## config.mk

```make
export PLATFORM = ihp-sg13g2
export DESIGN_NAME = msg_sender
export DESIGN_NICKNAME = d
export VERILOG_FILES = /design/src/rtl/msg_pkg.sv /design/src/rtl/msg_sender.sv
export SDC_FILE = /design/constraint.sdc
export NUM_CORES = 1
export LEC_CHECK = 0
export ABC_AREA = 1
export BUFFER_PORTS_ARGS = -buffer_cell sg13g2_buf_1
export CELL_PAD_IN_SITES_DETAIL_PLACEMENT = 0
export CELL_PAD_IN_SITES_GLOBAL_PLACEMENT = 1
export CORE_ASPECT_RATIO = 0.6
export CORE_UTILIZATION = 25
export CTS_CLUSTER_DIAMETER = 100
export DETAILED_ROUTE_END_ITERATION = 8
export GPL_TIMING_DRIVEN = 1
export PLACE_DENSITY_LB_ADDON = 0.1
export SYNTH_ARGS = -nofsm -noshare
export SYNTH_HDL_FRONTEND = slang
export SYNTH_SLANG_ARGS = --single-unit
```

## constraint.sdc

```tcl
create_clock -name clk -period 5.6 [get_ports clk]
set_clock_uncertainty 0.2 [all_clocks]
set_input_delay 0 -clock clk [delete_from_list [all_inputs] [get_ports clk]]
set_output_delay 0 -clock clk [all_outputs]
set_load 0.02 [all_outputs]
```

## src/rtl/msg_pkg.sv

```systemverilog
// Shared definitions for the message sender and its neighbours.
// Holds the message ID constants, field widths of the string ROM and the
// sequencer state encoding.
package msg_pkg;

  localparam int ID_W    = 2;
  localparam int MAX_LEN = 32;
  localparam int LEN_W   = 5;
  localparam int STR_W   = MAX_LEN * 8;

  localparam logic [ID_W-1:0] MSG_START = 2'd0;
  localparam logic [ID_W-1:0] MSG_SHELL = 2'd1;
  localparam logic [ID_W-1:0] MSG_ERROR = 2'd2;
  localparam logic [ID_W-1:0] MSG_PONG  = 2'd3;

  typedef enum logic [1:0] {
    ST_IDLE = 2'd0,
    ST_LOAD = 2'd1,
    ST_SEND = 2'd2,
    ST_DONE = 2'd3
  } state_t;

endpackage

```

## src/rtl/msg_sender.sv

```systemverilog
// msg_sender: fetches a packed string from the string ROM for a requested
// message ID and streams it byte by byte into the UART transmitter.
//
// Ports:
//   clk, rst            system clock (rising edge), async active-high reset
//   req_valid/req_id    message request from the shell/command side
//   req_ready           high while idle, request accepted on valid&ready
//   rom_id              ID presented to the combinational string ROM
//   rom_string          packed string, last character at [7:0]
//   rom_length          number of characters in rom_string
//   tx_data/tx_valid    byte stream to uart_tx, transfer on valid&ready
//   tx_ready            uart_tx accepts the current byte
//   done                one-cycle pulse once the whole message is handed off
//
// state | meaning
// ------+-------------------------------------------------------------
// IDLE  | waiting for a request, req_ready high
// LOAD  | ROM output for the latched ID captured, byte index preset
// SEND  | presenting byte idx, decrement on every transfer
// DONE  | one-cycle completion pulse, back to IDLE
module msg_sender
  import msg_pkg::*;
(
  input  logic             clk,
  input  logic             rst,
  input  logic             req_valid,
  input  logic [ID_W-1:0]  req_id,
  output logic             req_ready,
  output logic [ID_W-1:0]  rom_id,
  input  logic [STR_W-1:0] rom_string,
  input  logic [LEN_W-1:0] rom_length,
  output logic [7:0]       tx_data,
  output logic             tx_valid,
  input  logic             tx_ready,
  output logic             done
);

  state_t             state_q, state_d;
  logic [ID_W-1:0]    rom_id_q, rom_id_d;
  logic [STR_W-1:0]   str_q, str_d;
  logic [LEN_W-1:0]   idx_q, idx_d;

  always_ff @(posedge clk or posedge rst) begin
    if (rst) begin
      state_q  <= ST_IDLE;
      rom_id_q <= '0;
      str_q    <= '0;
      idx_q    <= '0;
    end else begin
      state_q  <= state_d;
      rom_id_q <= rom_id_d;
      str_q    <= str_d;
      idx_q    <= idx_d;
    end
  end

  always_comb begin
    state_d   = state_q;
    rom_id_d  = rom_id_q;
    str_d     = str_q;
    idx_d     = idx_q;
    req_ready = 1'b0;
    tx_valid  = 1'b0;
    tx_data   = 8'h00;
    done      = 1'b0;
    case (state_q)
      ST_IDLE: begin
        req_ready = 1'b1;
        if (req_valid) begin
          rom_id_d = req_id;
          state_d  = ST_LOAD;
        end
      end
      ST_LOAD: begin
        str_d = rom_string;
        if (rom_length == '0) begin
          idx_d   = '0;
          state_d = ST_DONE;
        end else begin
          // first character out is the highest populated byte
          idx_d   = rom_length - 1'b1;
          state_d = ST_SEND;
        end
      end
      ST_SEND: begin
        tx_valid = 1'b1;
        // output is a pure function of latched registers, so it cannot
        // change while uart_tx stalls
        tx_data  = str_q[{idx_q, 3'b000} +: 8];
        if (tx_ready) begin
          if (idx_q == '0) begin
            state_d = ST_DONE;
          end else begin
            idx_d = idx_q - 1'b1;
          end
        end
      end
      ST_DONE: begin
        done    = 1'b1;
        state_d = ST_IDLE;
      end
      default: begin
        state_d = ST_IDLE;
      end
    endcase
  end

  assign rom_id = rom_id_q;

endmodule

```

; Word-level counts from Yosys, hierarchy flattened
; Cells that the tools add are included.
; Widths: inputs -> output; s select.
[totals]
word_cells = 34
inputBits = 267
register_bits = 265
[classes]
n_shift = 1
muxes = 13
add_sub_neg = 2
eq_ne = 7
reduce_logical = 7
[ops]
columns = operator, count
row1 = $shiftx 256x9->8, 1
row2 = $mux 5, 3
row3 = $logic_not 5->1, 2
row4 = $pmux 5 s2, 1
row5 = $sub 5x1->5 const B, 2
row6 = $mux 8, 1
row7 = $ne 2x2->1 const B, 4
row8 = $pmux 2 s4, 1
row9 = $mux 2, 3
row10 = $reduce_and 3->1, 2
row11 = $eq 2x2->1 const B, 2
row12 = $mux 1, 4
row13 = $eq 2x1->1 const B, 1
row14 = $logic_not 2->1, 1
row15 = $reduce_and 2->1, 1
row16 = $reduce_bool 2->1, 1

; Depth between registers and ports, before layout
; Gate-level depths: netlist (run 1).
[depth]
ltp_word = 4
depth_mapped = 12
ltp_nobuf = 10

; Worst setup path before layout (run 1)
; Ideal clock, no wire load.
[synth_timing]
path_type = reg2reg
startpoint = register idx_q[1]
endpoint = register idx_q[2]
setup_ns = 0.123
arrival_ns = 0.896
period_less_slack_ns = 1.219
required_ns = 5.277
setup_slack_ns = 4.381
path_stages_with_launch = 11
cell_sequence = dfrbpq_1 buf_16 nor2_2 nand2_2 nor2_2 a21oi_2 nand2_2 nand2_2 buf_8 o21ai_1 o21ai_1
[synth_via]
elab_chain_len = 4
word_cells_on_any_way = 7
[synth_rtl]
columns = element, line
row1 = from (decl), msg_sender.sv:41  ; logic [LEN_W-1:0] idx_q, idx_d;
row2 = from (signal assigned), msg_sender.sv:53  ; idx_q <= idx_d;
row3 = $sub 5x1->5, msg_sender.sv:94  ; idx_d = idx_q - 1'b1;
row4 = $mux 5, msg_sender.sv:91  ; if (idx_q == '0) begin
row5 = $mux 5, msg_sender.sv:90  ; if (tx_ready) begin
row6 = $pmux 5 s2, msg_sender.sv:66  ; case (state_q)
; Parallel ways exist; a longest one is shown, timed or not. The select of a mux whose other input is x is not followed.
; A chain may end at the register's enable or synchronous reset.

; Worst setup path in the final report (run 1)
[layout_timing]
startpoint = register idx_q[2]
endpoint = output tx_data[6]
[layout_via]
elab_chain_len = 2
[layout_rtl]
columns = element, line
row1 = $shiftx 256x9->8, msg_sender.sv:89  ; tx_data = str_q[{idx_q, 3'b000} +: 8];
row2 = $mux 8, msg_sender.sv:66
row3 = to (decl), msg_sender.sv:32  ; output logic [7:0] tx_data,
; Every way passes these cells.

==> summary.txt, run 1 <==
Setup path
  • Arrival time at the worst endpoint: 2.34 ns
  • CP Launch Type: flop
  • Setup crit end kind: output port
  • R2R Setup Slk: around 3.3 ns
  • Crit Path Category: reg2out
  • WP data required: 5.40 ns
  • CP max FO: 8

Floorplan
  • Effective utilization at floorplan: 0.253
  • Core box area: 92,400 sq um
  • Row Count: 62
  • Tap Count: 0
  • Die height: ~270 microns
  • DIE WIDTH: 430 microns
  • Die area: 117,000 sq um
  • Io pins: 280

Clock tree
  • Root Driver: buf_16
  • Reg clk slew, reported paths: about 0.030 ns
  • CTS tree: built
  • Post-CTS Resized: 0
  • Bufs on Longest Clock Path: 3
  • H-tree Lvls: 3
  • Sinks on Clock Net: 265
  • Cts bufs inserted: 43
  • Worst-Skew Late Latency: 0.27 ns

Logic synthesis
  • Post-synth top cells: 285 x nand2_1, 265 x dfrbpq_1, 186 x mux2_1
  • Post-synthesis average cell area: 17.8 sq um
  • Post-synthesis mux area share: 0.145
  • Cells after Synth: 1,309
  • Synth top area cells: dfrbpq_1 56%, mux2_1 14%, nand2_1 8.9%
  • XOR/XNOR Fraction of Synth Area: 0.00186
  • Synth Net Count: 1,576
  • Combinational family with the most area after synthesis: simple AND/OR/NAND/NOR gates
  • Compound-Gate Fraction of Synth Area: 0.0851
  • Synth area leader: dfrbpq_1
  • YS warnings: 1
  • Post-synthesis register bit count: 265
  • Seq/Total Area, Yosys: 0.556
  • Count leader, synth: nand2_1
  • Post-synthesis simple-gate area fraction: 0.153
  • Cell area after synthesis: 23,400 sq um
  • Synth cell types: 26
  • Synth top area share: 0.556
  • Main synth FF type: dfrbpq_1

Finish
  • Fin cells: 1,993
  • NumNets Final: 2,254
  • P&R area growth vs syn: 38.9%
  • # fillers: ~5,900
  • Number of diodes: 0
  • Layout cell share with drive strength beyond 1: 0.0341

Outcome
  • Status: completed

Timing
  • Relative slew slack: 0.847
  • Minimum clock period: 2.54 ns
  • Final hold violation count: 0
  • Max-fanout violation count: 0
  • Slew Viols, Final: 0
  • Final setup violation count: 0
  • RSZ-0062 raised after global routing: no
  • Setup TNS: 0 ns
  • Worst slew pin tran: ~0.38 ns
  • Fmax: between 300 and 400 MHz
  • Final Cycle Share: 0.454

Drt
  • Metal4 wire len: just over 200 microns
  • Drt via density: 5.50
  • Final ANT Viol Nets: 0
  • Vias: 11,000
  • DR WL/cell: roughly 34 microns
  • First-pass DRT Iterations: 4
  • # DRC: 0
  • Starting DRT DRC Count: 299
  • Final wirelength: 67,900 microns
  • DRT Metal2 WL: 32,300 microns
  • Metal3 wire len: 35,500 microns

Pwr
  • Leakage: 3.97 uW
  • Worst vdd ir: 4.96 mV
  • Pwr per Cell Area: 272 nW/um^2

Worst hold path
  • HP Class: in2reg

Placed design
  • Placed cell count: between 1,500 and 2,000
  • PortBufs: 279
  • RD Place Congestion: 0.500
  • DP HPWL: roughly 54,000 microns

Global routing
  • Vias in the first global route: roughly 13,000
  • First-pass GRT wire length: 97,800 microns
  • GRT overflow: 0
  • Initial antenna violation count: 1
  • Gr usage total: 0.0751
  • Largest net degree at the start of global routing: 9

Job
  • Max Cap Viol: 0
-- worst paths after layout --
check | start | to | cells past startpoint
hold / removal | rom_string[66] | str_q[66] | 4
setup / recovery | idx_q[2] | tx_data[6] | 11
min in group asynchronous | rst | str_q[139] | 3
max in group asynchronous | rst | str_q[103] | 8
hold reg to reg | str_q[224] | str_q[224] | 2
setup reg to reg | state_q[0] | str_q[38] | 9
-- per-stage QoR --
step / utilization / hold WS (ns) / cell area, sq um / setup slack, ns / total power [uW]
global placement: 0.279 / -0.0327 / 25800 / 3.32 / 6850
global route: 0.351 / 0.0178 / 32400 / 2.81 / 9360
detailed placement: 0.279 / -0.0368 / 25800 / 3.27 / 6840
finish: 0.351 / 0.0614 / 32400 / 3.06 / 8830
CTS: 0.351 / 0.00506 / 32400 / 2.95 / 8930
floorplan: - / -0.101 / 23400 / 0.717 / 6040
-- per-layer routing --
| layer | share of wire | up-vias | global-route usage |
|---|---|---|---|
| Metal4 | 0.0030 | 2 | 0.000327 |
| Metal3 | 0.52 | 26 | 0.144 |
| Metal1 | - | 5915 | - |
| Metal2 | 0.47 | 5024 | 0.156 |
| Metal5 | 0.00010 | - | 0 |
-- cell type report --
type,instances,area (sq um),share of cell area
multi-input combinational,859,8970,0.277
sequential,265,13000,0.400
clock buffer,50,2250,0.0693
timing repair buffer,714,7640,0.236
inverter,104,584,0.0180
clock inverter,1,10.9,0.000336
-- where the power goes --
group          total [uW]  internal, uW  switching [uW]
clock                1940          1290             645
combinational        2720          1260            1460
sequential           4170          3880             291
total                8830          6430            2400
-- flip-flops by register name, summed over array words and instances, names as in the netlist --
signal	flops
rom_id	2
state_q	2
str_q	256
idx_q	5
-- logic make-up after synthesis --
logic type,count (synthesis)
compound gates,217
mux,186
flops,265
buf+inv,185
xor+xnor,3
simple gates,453
-- critical path, stage by stage (launching register included) --
cell	delay, ns
dfrbpq_1	0.19
buf_1	0.19
buf_1	0.22
buf_1	0.24
buf_1	0.24
buf_1	0.21
mux2_1	0.21
a21oi_1	0.21
nand3_1	0.12
nand3_1	0.06
nand2_1	0.07
buf_1	0.12
-- cell usage in the layout (no fill, tap or decap) --
| cell | Yosys | routed |
|---|---|---|
| nor2_1 | 30 | 30 |
| a21oi_2 | 1 | 1 |
| buf_16 | 1 | 49 |
| nand2_1 | 285 | 285 |
| nor2_2 | 4 | 4 |
| dfrbpq_1 | 265 | 265 |
| nand2b_1 | 25 | 25 |
| mux2_1 | 186 | 186 |
| nor2b_1 | 16 | 16 |
| o21ai_1 | 138 | 138 |
| inv_2 | 4 | 4 |
| buf_8 | 4 | 1 |
| nand4_1 | 4 | 4 |
| nand3_1 | 77 | 77 |
| nor4_1 | 1 | 1 |
| xor2_1 | 1 | 1 |
| inv_4 | 2 | 3 |
| nor3_1 | 5 | 5 |
| inv_1 | 98 | 98 |
| a22oi_1 | 8 | 8 |
| dlygate4sd3_1 | 0 | 271 |
| nand2_2 | 6 | 6 |
| a21oi_1 | 70 | 70 |
| xnor2_1 | 2 | 2 |
| buf_1 | 25 | 443 |
-- timing repair --
action | CTS | global route
setup endpoints to repair | 0 | 0
hold buffers | 271 | 0
endpoints found under the hold margin | 266 | 0
setup buffers | 0 | 0
(Power assumes the default switching activity.)
==> inputs of run 2 (changes only) <==
- clock period: 5.6 -> 2.24 ns (I/O delays scaled with it)
==> run 2 against run 1 <==
Against the previous run:
- critical path depth grew 1
- sequential share of layout area shrank 0.41 points
- non-clock buffer count grew 22
- sequential power grew to 2.5 times the previous value
- via count grew 1.5%
- worst setup slack lost 2.8 ns
- first-iteration DRC count grew 22%
- largest cell class unchanged
- register-to-register slack lost 2.9 ns
- clock-buffer cell count is the same
- die area is the same
- critical endpoint is now tx_data[3]
- highest routed layer is now Metal4
==> summary.txt, run 2 (same netlist as run 1, synthesis figures left out) <==
Outcome
  • Status: completed (unchanged)

Floorplan
  • Tap Count: 0 (unchanged)
  • Die area: 117,000 sq um (unchanged)
  • Effective utilization at floorplan: 0.253 (unchanged)
  • Row Count: 62 (unchanged)
  • Io pins: 280 (unchanged)
  • DIE WIDTH: 430 microns (unchanged)
  • Core box area: 92,400 sq um (unchanged)
  • Die height: 272 microns (unchanged)

Setup path
  • Slowest CP cell: dfrbpq_2 (was buf_1)
  • R2R Setup Slk: 0.37 ns (was 3.31 ns)
  • Crit path depth: 12 (was 11)
  • CP Buf/Inv Count: 5 (was 6)
  • Crit Path Category: reg2out (unchanged)
  • Length in cells of the worst reg-to-reg path: 8 (was 9)
  • Worst setup path end: tx_data[3] (was tx_data[6])
  • CP max FO: 8 (unchanged)
  • Setup crit end kind: output port (unchanged)
  • CP Launch Type: flop (unchanged)
  • Reg2Reg Launch Point: idx_q[2] (was state_q[0])
  • Most common cell on crit path: nand2_1 (was buf_1)
  • Reg-to-Reg End: state_q[0] (was str_q[38])
  • CP Cell Sequence: buf_2 -> buf_1 -> buf_2 -> buf_2 -> nand2_1 -> nand3_1 -> nand3_1 -> nand3_1 -> nand2_1 -> nand2_1 -> nand2_1 -> buf_1 (was buf_1 -> buf_1 -> buf_1 -> buf_1 -> buf_1 -> mux2_1 -> a21oi_1 -> nand3_1 -> nand3_1 -> nand2_1 -> buf_1)
  • Crit path from: idx_q[1] (was idx_q[2])
  • Largest stage delay, worst path: 0.25 ns (was 0.24 ns)
  • WP data required: 2.04 ns (was 5.40 ns)
  • Arrival time at the worst endpoint: 1.80 ns (was 2.34 ns)
  • Crit path max-delay family: buffers and inverters (unchanged)

Finish
  • Fin cells: 2,016 (was 1,993)
  • NumNets Final: 2,276 (was 2,254)
  • Layout cell share with drive strength beyond 1: 0.0546 (was 0.0341)
  • Post-layout util: 0.355 (was 0.351)
  • Commonest cells after routing, fill and taps aside: 427 x buf_1, 285 x nand2_1, 271 x dlygate4sd3_1, 263 x dfrbpq_1, 186 x mux2_1 (was 443 x buf_1, 285 x nand2_1, 271 x dlygate4sd3_1, 265 x dfrbpq_1, 186 x mux2_1)
  • Final instance area: 32,800 sq um (was 32,400 sq um)
  • Most flops, register: str_q (unchanged)
  • P&R area growth vs syn: 40.4% (was 38.9%)
  • Max reg flops: 256 (unchanged)
  • Commonest non-fill, non-tap cell in the layout: buf_1 (unchanged)
  • Number of diodes: 0 (unchanged)
  • Largest regs: str_q: 256 flops, idx_q: 5 flops (unchanged)

Placed design
  • RD Place Congestion: 0.494 (was 0.500)
  • PortBufs: 279 (unchanged)
  • Placed cell area: 26,100 sq um (was 25,800 sq um)
  • Placed cell count: 1,693 (was 1,671)
  • DP HPWL: 55,300 microns (was 54,100 microns)

Worst hold path
  • HP Class: in2reg (unchanged)

Timing
  • Minimum clock period: 2.00 ns
  • Final hold violation count: 0 (unchanged)
  • Relative slew slack: 0.817 (was 0.847)
  • Worst slew pin tran: 0.459 ns (was 0.382 ns)
  • Fmax: approximately 500 MHz
  • Max-fanout violation count: 0 (unchanged)
  • RSZ-0062 raised after global routing: no (unchanged)
  • Hold Slack: 0.0558 ns (was 0.0614 ns)
  • Final Cycle Share: 0.892
  • Final setup violation count: 0 (unchanged)
  • Setup TNS: 0 ns (unchanged)
  • Slew Viols, Final: 0 (unchanged)

Drt
  • Metal4 wire len: 791 microns (was 202 microns)
  • Vias: 11,100 (was 11,000)
  • Drt via density: 5.52 (was 5.50)
  • Final ANT Viol Nets: 0 (unchanged)
  • DR WL/cell: 34.2 microns (was 34.1 microns)
  • First-pass DRT Iterations: 4 (unchanged)
  • Top sig layer: Metal4 (was Metal5)
  • Final wirelength: 69,000 microns (was 67,900 microns)
  • Starting DRT DRC Count: 365 (was 299)
  • DRT Metal2 WL: 32,900 microns (was 32,300 microns)
  • Metal3 wire len: 35,300 microns (was 35,500 microns)
  • # DRC: 0 (unchanged)

Clock tree
  • Bufs on Longest Clock Path: 3 (unchanged)
  • H-tree Lvls: 3 (unchanged)
  • Post-CTS Setup Bufs: 0 (unchanged)
  • Sinks on Clock Net: 265 (unchanged)
  • Root Driver: buf_16 (unchanged)
  • CTS tree: built (unchanged)
  • Cts bufs inserted: 43 (unchanged)
  • Worst-Skew Late Latency: 0.27 ns (about the same)
  • Reg clk slew, reported paths: 0.03 ns (about the same)

Pwr
  • Pwr per Cell Area: 679 nW/um^2 (was 272 nW/um^2)
  • Leakage: 3.97 uW (about the same)
  • Worst vdd ir: 10.6 mV (was 4.96 mV)

Global routing
  • Initial antenna violation count: 0 (was 1)
  • GRT overflow: 0 (unchanged)
  • Gr usage total: 0.0769 (was 0.0751)
  • Vias in the first global route: 12,700 (about the same)
  • Largest net degree at the start of global routing: 9 (unchanged)
  • First-pass GRT wire length: 99,500 microns (was 97,800 microns)

Job
  • Max Cap Viol: 0 (unchanged)
-- run 2: cell types whose count changed in the layout (fill, tap and decap cells not counted), sizes merged --
cell / previous run / this run
buf: 493 / 515
inv: 105 / 106
-- run 2: layout make-up --
type	instances	area, sq um
clock inverters	2	14.5
flip-flops and latches	265	13000
repair buffers	736	7970
fillers	5863	59600
inverters	104	590
clock buffers	50	2250
multi-input cells	859	8970
-- run 2: per-stage QoR --
stage / worst slack [ns] / total power [uW]
after floorplan: 0.670 / 15000
after global routing: 0.00563 / 23600
after CTS: 0.0436 / 22500
final: 0.243 / 22300
after detailed placement: 0.288 / 17300
after global placement: 0.277 / 17400
-- run 2: what timing repair did --
action / in CTS / in global routing
resized for setup: 1 / 7
setup endpoints to repair: 2 / 6
hold buffers: 270 / 1
endpoints found under the hold margin: 282 / 1
pin swaps: 0 / 1
-- run 2: per-layer routing --
layer,up-vias,track usage
Metal5,-,0
Metal4,0,0
Metal3,68,0.144
Metal2,5088,0.165
Metal1,5972,-
-- run 2: worst min-delay path by stage --
stage                    startpoint         end  slack (ns)  cells after the start
CTS                 rom_string[221]  str_q[221]       0.003                      4
global route        rom_string[163]  str_q[163]       0.001                      3
floorplan           rom_string[128]  str_q[128]       -0.10                      2
global placement    rom_string[221]  str_q[221]       -0.03                      3
detailed placement  rom_string[221]  str_q[221]       -0.04                      3
finish              rom_string[221]  str_q[221]        0.06                      4
-- run 2: worst min-delay path: cells and delay by family --
family          cells  cell delay [ns]
buf+inv             2             0.43
simple gates        1             0.04
compound gates      1             0.04
-- run 2: power by group --
| group | internal [uW] | total [uW] | switching (uW) |
|---|---|---|---|
| Combinational | 3300 | 6930 | 3640 |
| Sequential | 9710 | 10500 | 810 |
| Clock | 3220 | 4820 | 1600 |
| Total | 16200 | 22300 | 6040 |
